File: src/rtl/nand_cpu_pkg.sv
// Shared types for the load/store back end of the nand_cpu core.
//   mem_op_t    : one ordered memory operation handed over by the memory buffer
//   mau_state_t : sequencing states of the memory access unit
package nand_cpu_pkg;

  localparam int MEM_ADDR_W = 16;
  localparam int MEM_DATA_W = 16;
  localparam int MEM_TAG_W  = 6;
  localparam int MEM_ROB_W  = 5;

  typedef struct packed {
    logic                  is_store;
    logic [MEM_ADDR_W-1:0] addr;
    logic [MEM_DATA_W-1:0] wdata;
    logic [MEM_TAG_W-1:0]  tag;
    logic [MEM_ROB_W-1:0]  rob;
  } mem_op_t;

  typedef enum logic [1:0] {
    IDLE = 2'd0,
    REQ  = 2'd1,
    WAIT = 2'd2,
    WB   = 2'd3
  } mau_state_t;

endpackage

File: src/rtl/mem_access_unit.sv
// mem_access_unit
//   Takes one ordered load/store from the memory buffer at a time, runs it over the
//   single-port data-memory req/gnt/rvalid interface and returns the completion to
//   the ROB (loads also return their data on the writeback bus). Only one op is ever
//   in flight, so in_ready doubles as the memory buffer's pop enable.
// Ports
//   clk, n_rst          clock (rising edge), asynchronous active-high reset
//   flush               squash: the in-flight op must not write back
//   in_valid/in_ready   op handshake from the memory buffer, in_op carries the op
//   dm_req/we/addr/wdata  data-memory request, held stable until dm_gnt
//   dm_gnt              memory accepted the request this cycle
//   dm_rvalid/dm_rdata  memory response (load data or store ack)
//   wb_valid/wb_ready   completion handshake towards writeback/ROB
//   wb_is_load/tag/data/rob  completion fields (tag/data are 0 for stores)
module mem_access_unit
  import nand_cpu_pkg::*;
#(
  parameter int ADDR_W = MEM_ADDR_W,
  parameter int DATA_W = MEM_DATA_W,
  parameter int TAG_W  = MEM_TAG_W,
  parameter int ROB_W  = MEM_ROB_W
) (
  input  logic              clk,
  input  logic              n_rst,
  input  logic              flush,
  input  logic              in_valid,
  output logic              in_ready,
  input  mem_op_t           in_op,
  output logic              dm_req,
  output logic              dm_we,
  output logic [ADDR_W-1:0] dm_addr,
  output logic [DATA_W-1:0] dm_wdata,
  input  logic              dm_gnt,
  input  logic              dm_rvalid,
  input  logic [DATA_W-1:0] dm_rdata,
  output logic              wb_valid,
  input  logic              wb_ready,
  output logic              wb_is_load,
  output logic [TAG_W-1:0]  wb_tag,
  output logic [DATA_W-1:0] wb_data,
  output logic [ROB_W-1:0]  wb_rob
);

  mau_state_t        r_state;
  mau_state_t        w_state_next;
  mem_op_t           r_op;
  logic              r_killed;
  logic              w_killed_next;
  logic              w_accept;
  logic              w_capture;
  logic              w_req;
  logic              r_wb_is_load;
  logic [TAG_W-1:0]  r_wb_tag;
  logic [DATA_W-1:0] r_wb_data;
  logic [ROB_W-1:0]  r_wb_rob;
  // Set by reset until the first grant: a response that was outstanding when reset
  // hit may still arrive and must be silently dropped rather than flagged.
  logic              r_rst_drain;

  always_comb begin
    w_state_next  = r_state;
    w_killed_next = r_killed;
    w_accept      = 1'b0;
    w_capture     = 1'b0;
    unique case (r_state)
      IDLE: begin
        if (in_valid) begin
          w_accept      = 1'b1;
          w_killed_next = flush;
          w_state_next  = REQ;
        end
      end
      REQ: begin
        if (dm_gnt) begin
          // Once granted the access is committed: a flush only suppresses writeback.
          if (dm_rvalid) begin
            if (r_killed || flush) begin
              w_state_next = IDLE;
            end else begin
              w_capture    = 1'b1;
              w_state_next = WB;
            end
          end else begin
            w_killed_next = r_killed | flush;
            w_state_next  = WAIT;
          end
        end else if (flush) begin
          // Not granted yet: abandon the request, memory never sees it.
          w_state_next = IDLE;
        end
      end
      WAIT: begin
        w_killed_next = r_killed | flush;
        if (dm_rvalid) begin
          if (r_killed || flush) begin
            w_state_next = IDLE;
          end else begin
            w_capture    = 1'b1;
            w_state_next = WB;
          end
        end
      end
      WB: begin
        if (flush || wb_ready) begin
          w_state_next = IDLE;
        end
      end
      default: w_state_next = IDLE;
    endcase
  end

  always_ff @(posedge clk or posedge n_rst) begin
    if (n_rst) begin
      r_state      <= IDLE;
      r_op         <= '0;
      r_killed     <= 1'b0;
      r_wb_is_load <= 1'b0;
      r_wb_tag     <= '0;
      r_wb_data    <= '0;
      r_wb_rob     <= '0;
      r_rst_drain  <= 1'b1;
    end else begin
      r_state  <= w_state_next;
      r_killed <= w_killed_next;
      if (w_accept) begin
        r_op <= in_op;
      end
      if (w_capture) begin
        r_wb_is_load <= ~r_op.is_store;
        r_wb_tag     <= r_op.is_store ? '0 : r_op.tag;
        r_wb_data    <= r_op.is_store ? '0 : dm_rdata;
        r_wb_rob     <= r_op.rob;
      end
      if (w_req && dm_gnt) begin
        r_rst_drain <= 1'b0;
      end
    end
  end

  assign w_req      = (r_state == REQ);
  assign in_ready   = (r_state == IDLE);
  assign dm_req     = w_req;
  assign dm_we      = w_req & r_op.is_store;
  assign dm_addr    = w_req ? r_op.addr : '0;
  assign dm_wdata   = (w_req && r_op.is_store) ? r_op.wdata : '0;
  assign wb_valid   = (r_state == WB);
  assign wb_is_load = r_wb_is_load;
  assign wb_tag     = r_wb_tag;
  assign wb_data    = r_wb_data;
  assign wb_rob     = r_wb_rob;

`ifndef SYNTHESIS
  // A response with nothing granted outstanding is a memory-side protocol error.
  logic w_stray_rvalid;
  assign w_stray_rvalid = dm_rvalid && !r_rst_drain &&
                          ((r_state == IDLE) || ((r_state == REQ) && !dm_gnt));
  a_no_stray_rvalid : assert property (@(posedge clk) disable iff (n_rst) !w_stray_rvalid);
`endif

endmodule

File: config.mk
export PLATFORM = asap7
export DESIGN_NAME = mem_access_unit
export DESIGN_NICKNAME = d
export VERILOG_FILES = /design/src/rtl/nand_cpu_pkg.sv /design/src/rtl/mem_access_unit.sv
export SDC_FILE = /design/constraint.sdc
export NUM_CORES = 1
export LEC_CHECK = 0
export BUFFER_PORTS_ARGS = -buffer_cell BUFx2_ASAP7_75t_R
export CAP_MARGIN = 10
export CELL_PAD_IN_SITES_DETAIL_PLACEMENT = 1
export CELL_PAD_IN_SITES_GLOBAL_PLACEMENT = 1
export CORE_UTILIZATION = 40
export CORNER = TC
export DETAILED_ROUTE_END_ITERATION = 10
export GPL_TIMING_DRIVEN = 0
export PLACE_DENSITY = 0.79
export SLEW_MARGIN = 10
export SYNTH_ARGS = -nofsm -noshare
export SYNTH_HDL_FRONTEND = slang
export SYNTH_SLANG_ARGS = --single-unit
File: constraint.sdc
# times in ps, capacitances in fF
create_clock -name clk -period 400 [get_ports clk]
set_clock_uncertainty 10 [all_clocks]
set_input_delay 80 -clock clk [delete_from_list [all_inputs] [get_ports clk]]
set_output_delay 80 -clock clk [all_outputs]
set_load 1 [all_outputs]
==> summary.txt, run 1 <==
run status = finished, final reports clean
total CTS buffers = 9
Post-Synthesis Cells = 357
post-synthesis instance area = 54.5 um2
share of the synthesized area in the top cell type = 52.1%
Area Growth Syn to Fin = 32.0%
most used cells in the layout excluding fill and tap cells = 145 x BUFx2, 76 x OA21x2, 75 x DFFASRHQNx1, 75 x TIEHIx1, 49 x INVx1
CTS Sinks = 75
Final Wtd Congestion = 0.567
Skew-Pair Late Insertion Delay = 63 ps
Die ar. = 187 um2
floorplan die width = 13.7 um
Unique masters post-synth = 22
DPL Wire Length = 989 um
Pre-antenna DRT Iters = 2
aggregate routed wire length = 1.28 mm
final-report setup violation count = 0
wire length on M2 = 453 um
clock tree buffer depth = 2
worst hold margin = 11.7 ps
chip height = 13.7 um
register area share after synthesis = 52.1%
final critical path time including I/O delays and setup = 381 ps
critical path required time = 310 ps
Post-CTS Setup Inserts = 0
count of inserted antenna diode cells = 0
M3 track demand over resource in global routing = 16.6%
number of global-route vias before repair = 4190
total power of the final layout = 1210 uW
largest net degree at the start of global routing = 34
layout cell share with drive strength beyond 1 = 45.5%
Antenna Violating Nets Remaining = 0
Leak = 0.0490 uW
area of the core region = 132 um2
count of input and output buffers = 129
post-placement cell count = 646
largest driver fanout on the critical path = 17
number of synthesis warnings = 1
CTS tree = built
M3 layer wire length in the routed design = 581 um
average footprint of a synthesized cell = 0.153 um2
cell accounting for the most synthesized area = DFFASRHQNx1
nets = 639
hold violation count in the final report = 0
final cycle utilization of the critical path = 95.1%
highest achievable clock rate = 2630 MHz
total number of placement rows = 42
M4 Resource Use GR = 5.42%
M4 routed wirelength = 175 um
H-tree Lvls = 3
wire length of the first global-routing pass = 2.03 mm
largest cells by area after synthesis = DFFASRHQNx1 52%, OA21x2 14%, AO221x1 5.9%
overall via count from detail_route = 4098
I/O pins = 131
Relative slew margins = 68.7%
Worst Max-Slew Pin Slew = 100 ps
final slew viol count = 0
post-route DRC violation count = 0
Overall Global Routing Usage = 8.73%
RSZ-0062 raised after global routing = false
routing usage on M2 = 17.5%
number of maximum-capacitance violations = 0
crit path capture type = output pin
mean routed wirelength per cell = 1.93 um
most common cell after layout, fill and taps aside = BUFx2
cts repair resizes = 0
buffer cell driving the clock tree root = BUFx4
sum of negative setup slack = 0 ps
critical path type = flop to output pin
remaining global-route overflow = 0
Power per Cell Area = 16800 mW/mm2
violation count after the first detailed-route iteration = 105
total of hold buffers inserted after clock tree synthesis = 0
worst hold path type = primary input to async pin
routed via count divided by cell count = 6.21
CP startpoint kind = flop
clock transition at the registers of the reported paths = 23 ps
starting density of the core = 41.4%
final cell count without fillers = 660
flip-flop and latch count after synthesis = 75
layer carrying the most global-route usage = M2
Arrival @ worst endpoint = 291 ps
largest voltage drop on the vdd net = 4080 uV
final cells by class:
type | instances | area (um2)
buffer | 28 | 2.57
fill | 956 | 59.7
tie | 75 | 3.28
multi-input combinational | 201 | 21.2
tap | 84 | 2.45
inverter | 51 | 2.32
clock buffer | 14 | 1.62
sequential | 75 | 28.4
clock inverter | 1 | 0.0729
timing repair buffer | 131 | 10.0
path summary, 6_finish.rpt:
path	start	end	slack [ps]	cells past startpoint
worst min-delay path	n_rst	r_op[30]	12	2
min in group clk	in_op[28]	r_op[28]	26	2
worst min register to register	wb_data[10]	wb_data[10]	62	2
max in group asynchronous	n_rst	wb_data[9]	272	4
worst max-delay path	r_state[1]	dm_wdata[12]	19	6
worst max register to register	r_state[1]	wb_data[0]	130	6
layer usage:
metal,part of all wire (%),vias to the layer above
M7,0,-
M6,0,0
M5,5.1,0
M4,14,64
M3,46,242
M2,36,2262
M1,-,1530
stage by stage:
step	cell area, um2	setup slack, ps	utilization [%]
6_report	72.0	19.4	54.7
5_1_grt	72.0	3.17	54.7
4_1_cts	72.0	3.10	54.7
3_5_place_dp	70.3	77.4	53.4
3_3_place_gp	69.6	41.6	52.9
2_1_floorplan	57.8	113	-
power breakdown:
group          internal (uW)  switching (uW)
Combinational            311             297
Clock                   73.3            73.6
Sequential               393            62.7
worst max-delay path, stage by stage (launching register included):
cell and delay (ps):
DFFASRHQNx1 61, BUFx6f 26, INVx5 10, OR3x1 29, BUFx2 49, NOR2x1 19
BUFx2 24
logic make-up (layout without fill, tap and decap cells):
logic type	Yosys count	count (layout)	share of synthesized area, %
compound gates	126	126	26.6
buf+inv	80	225	9.06
flops	75	75	52.1
other cells	1	75	0.0802
simple gates	75	75	12.1
cells in the mapped netlist:
| master | instances |
|---|---|
| NOR2x1 | 34 |
| TIEHIx1 | 1 |
| AO211x2 | 6 |
| AND3x1 | 1 |
| AOI22x1 | 1 |
| BUFx4f | 1 |
| INVx5 | 1 |
| AO221x1 | 22 |
| AOI211x1 | 1 |
| BUFx6f | 5 |
| OA21x2 | 76 |
| OA211x2 | 1 |
| OR3x1 | 3 |
| DFFASRHQNx1 | 75 |
| INVx1 | 50 |
| AOI21x1 | 1 |
| BUFx2 | 14 |
| NAND2x2 | 1 |
| BUFx3 | 9 |
| AND2x2 | 1 |
| NAND2x1 | 35 |
| AO21x1 | 18 |
flip-flops by register name, indices dropped and copies added (netlist names):
register    count
r_killed        1
wb_data        16
r_state         2
wb_tag          6
wb_rob          5
wb_is_load      1
r_op           44
No activity file was read; power rests on OpenSTA's default activity.
==> inputs of run 2 (changes only) <==
--- a/config.mk
+++ b/config.mk
@@ -9,8 +9,10 @@
 export CAP_MARGIN = 10
 export CELL_PAD_IN_SITES_DETAIL_PLACEMENT = 1
 export CELL_PAD_IN_SITES_GLOBAL_PLACEMENT = 1
+export CORE_ASPECT_RATIO = 0.7
 export CORE_UTILIZATION = 40
 export CORNER = TC
+export CTS_CLUSTER_SIZE = 40
 export DETAILED_ROUTE_END_ITERATION = 10
 export GPL_TIMING_DRIVEN = 0
 export PLACE_DENSITY = 0.79
==> summary.txt, run 2 (synthesis results as in run 1) <==
wire length of the first global-routing pass = 2.05 mm
number of inserted filler cells in the final layout = 956
Pre-antenna DRT Iters = 4
critical path required time = 310 ps
chip height = 11.8 um
CTS tree = built
Die ar. = 188 um2
routed via count divided by cell count = 6.45
most used cells in the layout excluding fill and tap cells = 143 x BUFx2, 76 x OA21x2, 75 x DFFASRHQNx1, 75 x TIEHIx1, 49 x INVx1
CTS Sinks = 75
total of hold buffers inserted after clock tree synthesis = 0
M3 track demand over resource in global routing = 16.7%
Relative slew margins = 61.2%
sum of negative setup slack = 0 ps
floorplan die width = 16.0 um
I/O pins = 131
total CTS buffers = 9
area of the core region = 131 um2
M4 Resource Use GR = 3.50%
final slew viol count = 0
Antenna Violating Nets Remaining = 0
Leak = 0.0487 uW
most common cell after layout, fill and taps aside = BUFx2
post-place instance area = 69.6 um2
RSZ-0062 raised after global routing = false
post-route DRC violation count = 0
buffer cell driving the clock tree root = BUFx4
Arrival @ worst endpoint = 287 ps
Power per Cell Area = 17100 mW/mm2
register containing the most flip-flops in the final layout = r_op
final cycle utilization of the critical path = 94.3%
critical path type = flop to output pin
count of input and output buffers = 129
final-report setup violation count = 0
DPL Wire Length = 1.01 mm
run status = finished, final reports clean
number of maximum-capacitance violations = 0
final critical path time including I/O delays and setup = 377 ps
layer carrying the most global-route usage = M2
clock tree buffer depth = 2
number of global-route vias before repair = 4165
overall via count from detail_route = 4165
nets = 638
total power of the final layout = 1220 uW
largest net degree at the start of global routing = 40
worst hold margin = 26.0 ps
Worst Max-Slew Pin Slew = 124 ps
largest driver fanout on the critical path = 17
starting density of the core = 41.6%
Overall Global Routing Usage = 8.70%
total number of placement rows = 35
H-tree Lvls = 3
Final Wtd Congestion = 0.538
highest achievable clock rate = 2650 MHz
CP startpoint kind = flop
post-layout instance area = 71.4 um2
Area Growth Syn to Fin = 30.9%
worst hold path type = primary input to flop
violation count after the first detailed-route iteration = 87
clock transition at the registers of the reported paths = 25 ps
mean routed wirelength per cell = 2.03 um
aggregate routed wire length = 1.31 mm
max FFs per register = 44
remaining global-route overflow = 0
count of inserted antenna diode cells = 0
Skew-Pair Late Insertion Delay = 63 ps
hold violation count in the final report = 0
largest voltage drop on the vdd net = 4360 uV
crit path capture type = output pin
layout cell share with drive strength beyond 1 = 45.5%
routing usage on M2 = 18.9%
[run 2: worst paths after layout]
check                      depth (start not counted)          end        from  slack (ps)
setup / recovery                                   6        dm_we  r_state[1]          23
hold / removal                                     2     r_op[17]   in_op[17]          26
setup reg to reg                                   6   wb_is_load  r_state[1]         129
hold reg to reg                                    2    wb_rob[1]   wb_rob[1]          61
max in group asynchronous                          3      r_op[7]       n_rst         256
min in group asynchronous                          2  wb_data[15]       n_rst          30
[run 2: where the power goes]
| group | leakage (uW) | internal [uW] | switching, uW | total, uW |
|---|---|---|---|---|
| combinational | 0.0326 | 310 | 298 | 608 |
| clock | 0.00233 | 78.8 | 77.8 | 157 |
| sequential | 0.0139 | 393 | 63.0 | 456 |
[run 2: area by class of cell]
| type | count | area [um2] | share of cell area (%) |
|---|---|---|---|
| inverters | 51 | 2.32 | 3.25 |
| flip-flops and latches | 75 | 28.4 | 39.8 |
| clock buffers | 13 | 1.65 | 2.31 |
| multi-input cells | 201 | 21.2 | 29.7 |
| plain buffers | 28 | 2.57 | 3.59 |
| clock inverters | 3 | 0.219 | 0.306 |
| tie cells | 75 | 3.28 | 4.59 |
| well taps | 70 | 2.04 | 2.86 |
| repair buffers | 130 | 9.72 | 13.6 |
[run 2: critical path, cell delays in order (launching register included)]
cell and delay [ps]:
DFFASRHQNx1 61, BUFx6f 25, INVx5 10, OR3x1 28, BUFx2 50, INVx1 20, BUFx2 22
[run 2: through the flow]
step           std cells  util, %  setup slack, ps
6_report             646     54.4             23.0
5_1_grt              646     54.4             7.73
4_1_cts              647     54.5             1.77
3_5_place_dp         631     53.0             73.1
3_3_place_gp         630     52.8             36.5
2_1_floorplan        431        -              113
[run 2: per-layer routing]
layer / part of all wire [%] / wire length (um)
M2: 38 / 492
M4: 9.1 / 119
M5: 6.6 / 87
M6: 0 / 0
M3: 47 / 611
M7: 0 / 0
[run 2: timing repair]
item,CTS,global route
gates resized for setup,0,1
setup buffers,0,0
endpoints found under the setup margin,0,19
==> inputs of run 3 (changes only) <==
--- a/config.mk
+++ b/config.mk
@@ -9,13 +9,13 @@
 export CAP_MARGIN = 10
 export CELL_PAD_IN_SITES_DETAIL_PLACEMENT = 1
 export CELL_PAD_IN_SITES_GLOBAL_PLACEMENT = 1
-export CORE_ASPECT_RATIO = 0.7
-export CORE_UTILIZATION = 40
+export CORE_ASPECT_RATIO = 0.5
+export CORE_UTILIZATION = 45
 export CORNER = TC
 export CTS_CLUSTER_SIZE = 40
 export DETAILED_ROUTE_END_ITERATION = 10
 export GPL_TIMING_DRIVEN = 0
-export PLACE_DENSITY = 0.79
+export PLACE_DENSITY = 0.88
 export SLEW_MARGIN = 10
 export SYNTH_ARGS = -nofsm -noshare
 export SYNTH_HDL_FRONTEND = slang
==> summary.txt, run 3 (synthesis results as in run 1) <==
run status = finished, final reports clean
total of hold buffers inserted after clock tree synthesis = 0
Die ar. = 172 um2
final cycle utilization of the critical path = 96.0%
aggregate routed wire length = 1.24 mm
max FFs per register = 44
combinational share of power = 49.7%
post-layout instance area = 71.4 um2
Pre-antenna DRT Iters = 4
worst hold path type = primary input to async pin
most used cells in the layout excluding fill and tap cells = 144 x BUFx2, 76 x OA21x2, 75 x DFFASRHQNx1, 75 x TIEHIx1, 49 x INVx1
slack of the critical path = 16.0 ps
Relative slew margins = 68.4%
CP startpoint kind = flop
M4 Resource Use GR = 4.00%
Leak = 0.0494 uW
total power of the final layout = 1220 uW
Pint = 788 uW
starting density of the core = 46.5%
area of the core region = 117 um2
post-place instance area = 69.5 um2
Area Growth Syn to Fin = 30.9%
highest achievable clock rate = 2600 MHz
Power per Cell Area = 17200 mW/mm2
number of global-route vias before repair = 4156
total CTS buffers = 9
nets = 639
register containing the most flip-flops in the final layout = r_op
Post-CTS Setup Inserts = 0
overall via count from detail_route = 4099
DPL Wire Length = 957 um
final-report setup violation count = 0
critical path type = flop to output pin
crit path capture type = output pin
most common cell after layout, fill and taps aside = BUFx2
total net switching power = 436 uW
total number of placement rows = 28
final critical path time including I/O delays and setup = 384 ps
clock tree buffer depth = 2
count of inserted antenna diode cells = 0
CTS Sinks = 75
routed via count divided by cell count = 6.48
Final Wtd Congestion = 0.558
chip height = 9.78 um
buffer cell driving the clock tree root = BUFx4
hold violation count in the final report = 0
largest voltage drop on the vdd net = 4630 uV
H-tree Lvls = 3
routing usage on M2 = 19.1%
critical path required time = 310 ps
floorplan die width = 17.6 um
count of input and output buffers = 129
Overall Global Routing Usage = 9.13%
remaining global-route overflow = 0
switching power share of the total = 35.6%
post-route DRC violation count = 0
Antenna Violating Nets Remaining = 0
RSZ-0062 raised after global routing = false
portion of total power attributed to sequential cells = 37.1%
Arrival @ worst endpoint = 294 ps
layout cell share with drive strength beyond 1 = 45.6%
clock share of power = 13.2%
layer carrying the most global-route usage = M2
sum of negative setup slack = 0 ps
Worst Max-Slew Pin Slew = 101 ps
largest net degree at the start of global routing = 30
M3 track demand over resource in global routing = 17.9%
wire length of the first global-routing pass = 2.02 mm
final slew viol count = 0
largest driver fanout on the critical path = 17
CTS tree = built
clock transition at the registers of the reported paths = 24 ps
setup slack after placement = 75.7 ps
mean routed wirelength per cell = 1.96 um
I/O pins = 131
number of maximum-capacitance violations = 0
Skew-Pair Late Insertion Delay = 62 ps
violation count after the first detailed-route iteration = 117
R2R setup slack = 126 ps
## run 3: changes by cell type in the layout (fill, tap and decap cells not counted), sizes merged
cell  previous run  this run
BUF            171       173
INV             54        53
## run 3: final timing paths
path | cells after the start | start | endpoint
setup / recovery | 6 | r_state[1] | dm_wdata[10]
hold / removal | 2 | n_rst | r_op[32]
setup reg to reg | 6 | r_state[1] | wb_rob[1]
hold reg to reg | 2 | wb_data[8] | wb_data[8]
max in group asynchronous | 4 | n_rst | r_op[26]
min in group clk | 2 | in_op[27] | r_op[27]
## run 3: metrics by stage
step                std cells  utilization (%)  hold slack (ps)
floorplan                 431                -             61.2
global placement          616             58.7             62.0
detailed placement        618             59.3             62.4
CTS                       634             61.0             18.9
global route              633             60.9             15.8
finish                    633             60.9             17.3
## run 3: timing repair
| item | CTS | global route |
|---|---|---|
| endpoints found under the setup margin | 0 | 20 |
| hold endpoints to repair | 0 | 0 |
| gates resized for setup | 0 | 1 |
## run 3: area by class of cell
| class | count | area [um2] |
|---|---|---|
| Clock buffer | 14 | 1.78 |
| Timing Repair Buffer | 131 | 10.0 |
| Clock inverter | 2 | 0.160 |
| Tap cell | 56 | 1.63 |
| Sequential cell | 75 | 28.4 |
| Inverter | 51 | 2.32 |
| Tie cell | 75 | 3.28 |
| Multi-Input combinational cell | 201 | 21.2 |
| Fill cell | 904 | 45.8 |
| Buffer | 28 | 2.57 |
## run 3: power by group through the flow
stage               logic [uW]  registers [uW]  clock network, uW
floorplan                  445             456                  0
global placement           603             461                  0
detailed placement         613             462                  0
CTS                        616             455                163
global route               645             461                170
finish                     609             455                161
## run 3: critical path: stages, from the launching register on
cell,delay [ps]
DFFASRHQNx1,63
BUFx6f,26
INVx5,10
OR3x1,30
BUFx2,51
NOR2x1,20
BUFx2,23
## run 3: metal layers
layer / wire (um) / vias up
M5: 81 / 0
M3: 588 / 254
M2: 447 / 2230
M1: - / 1531
M6: 0 / 0
M7: 0 / -
M4: 125 / 84
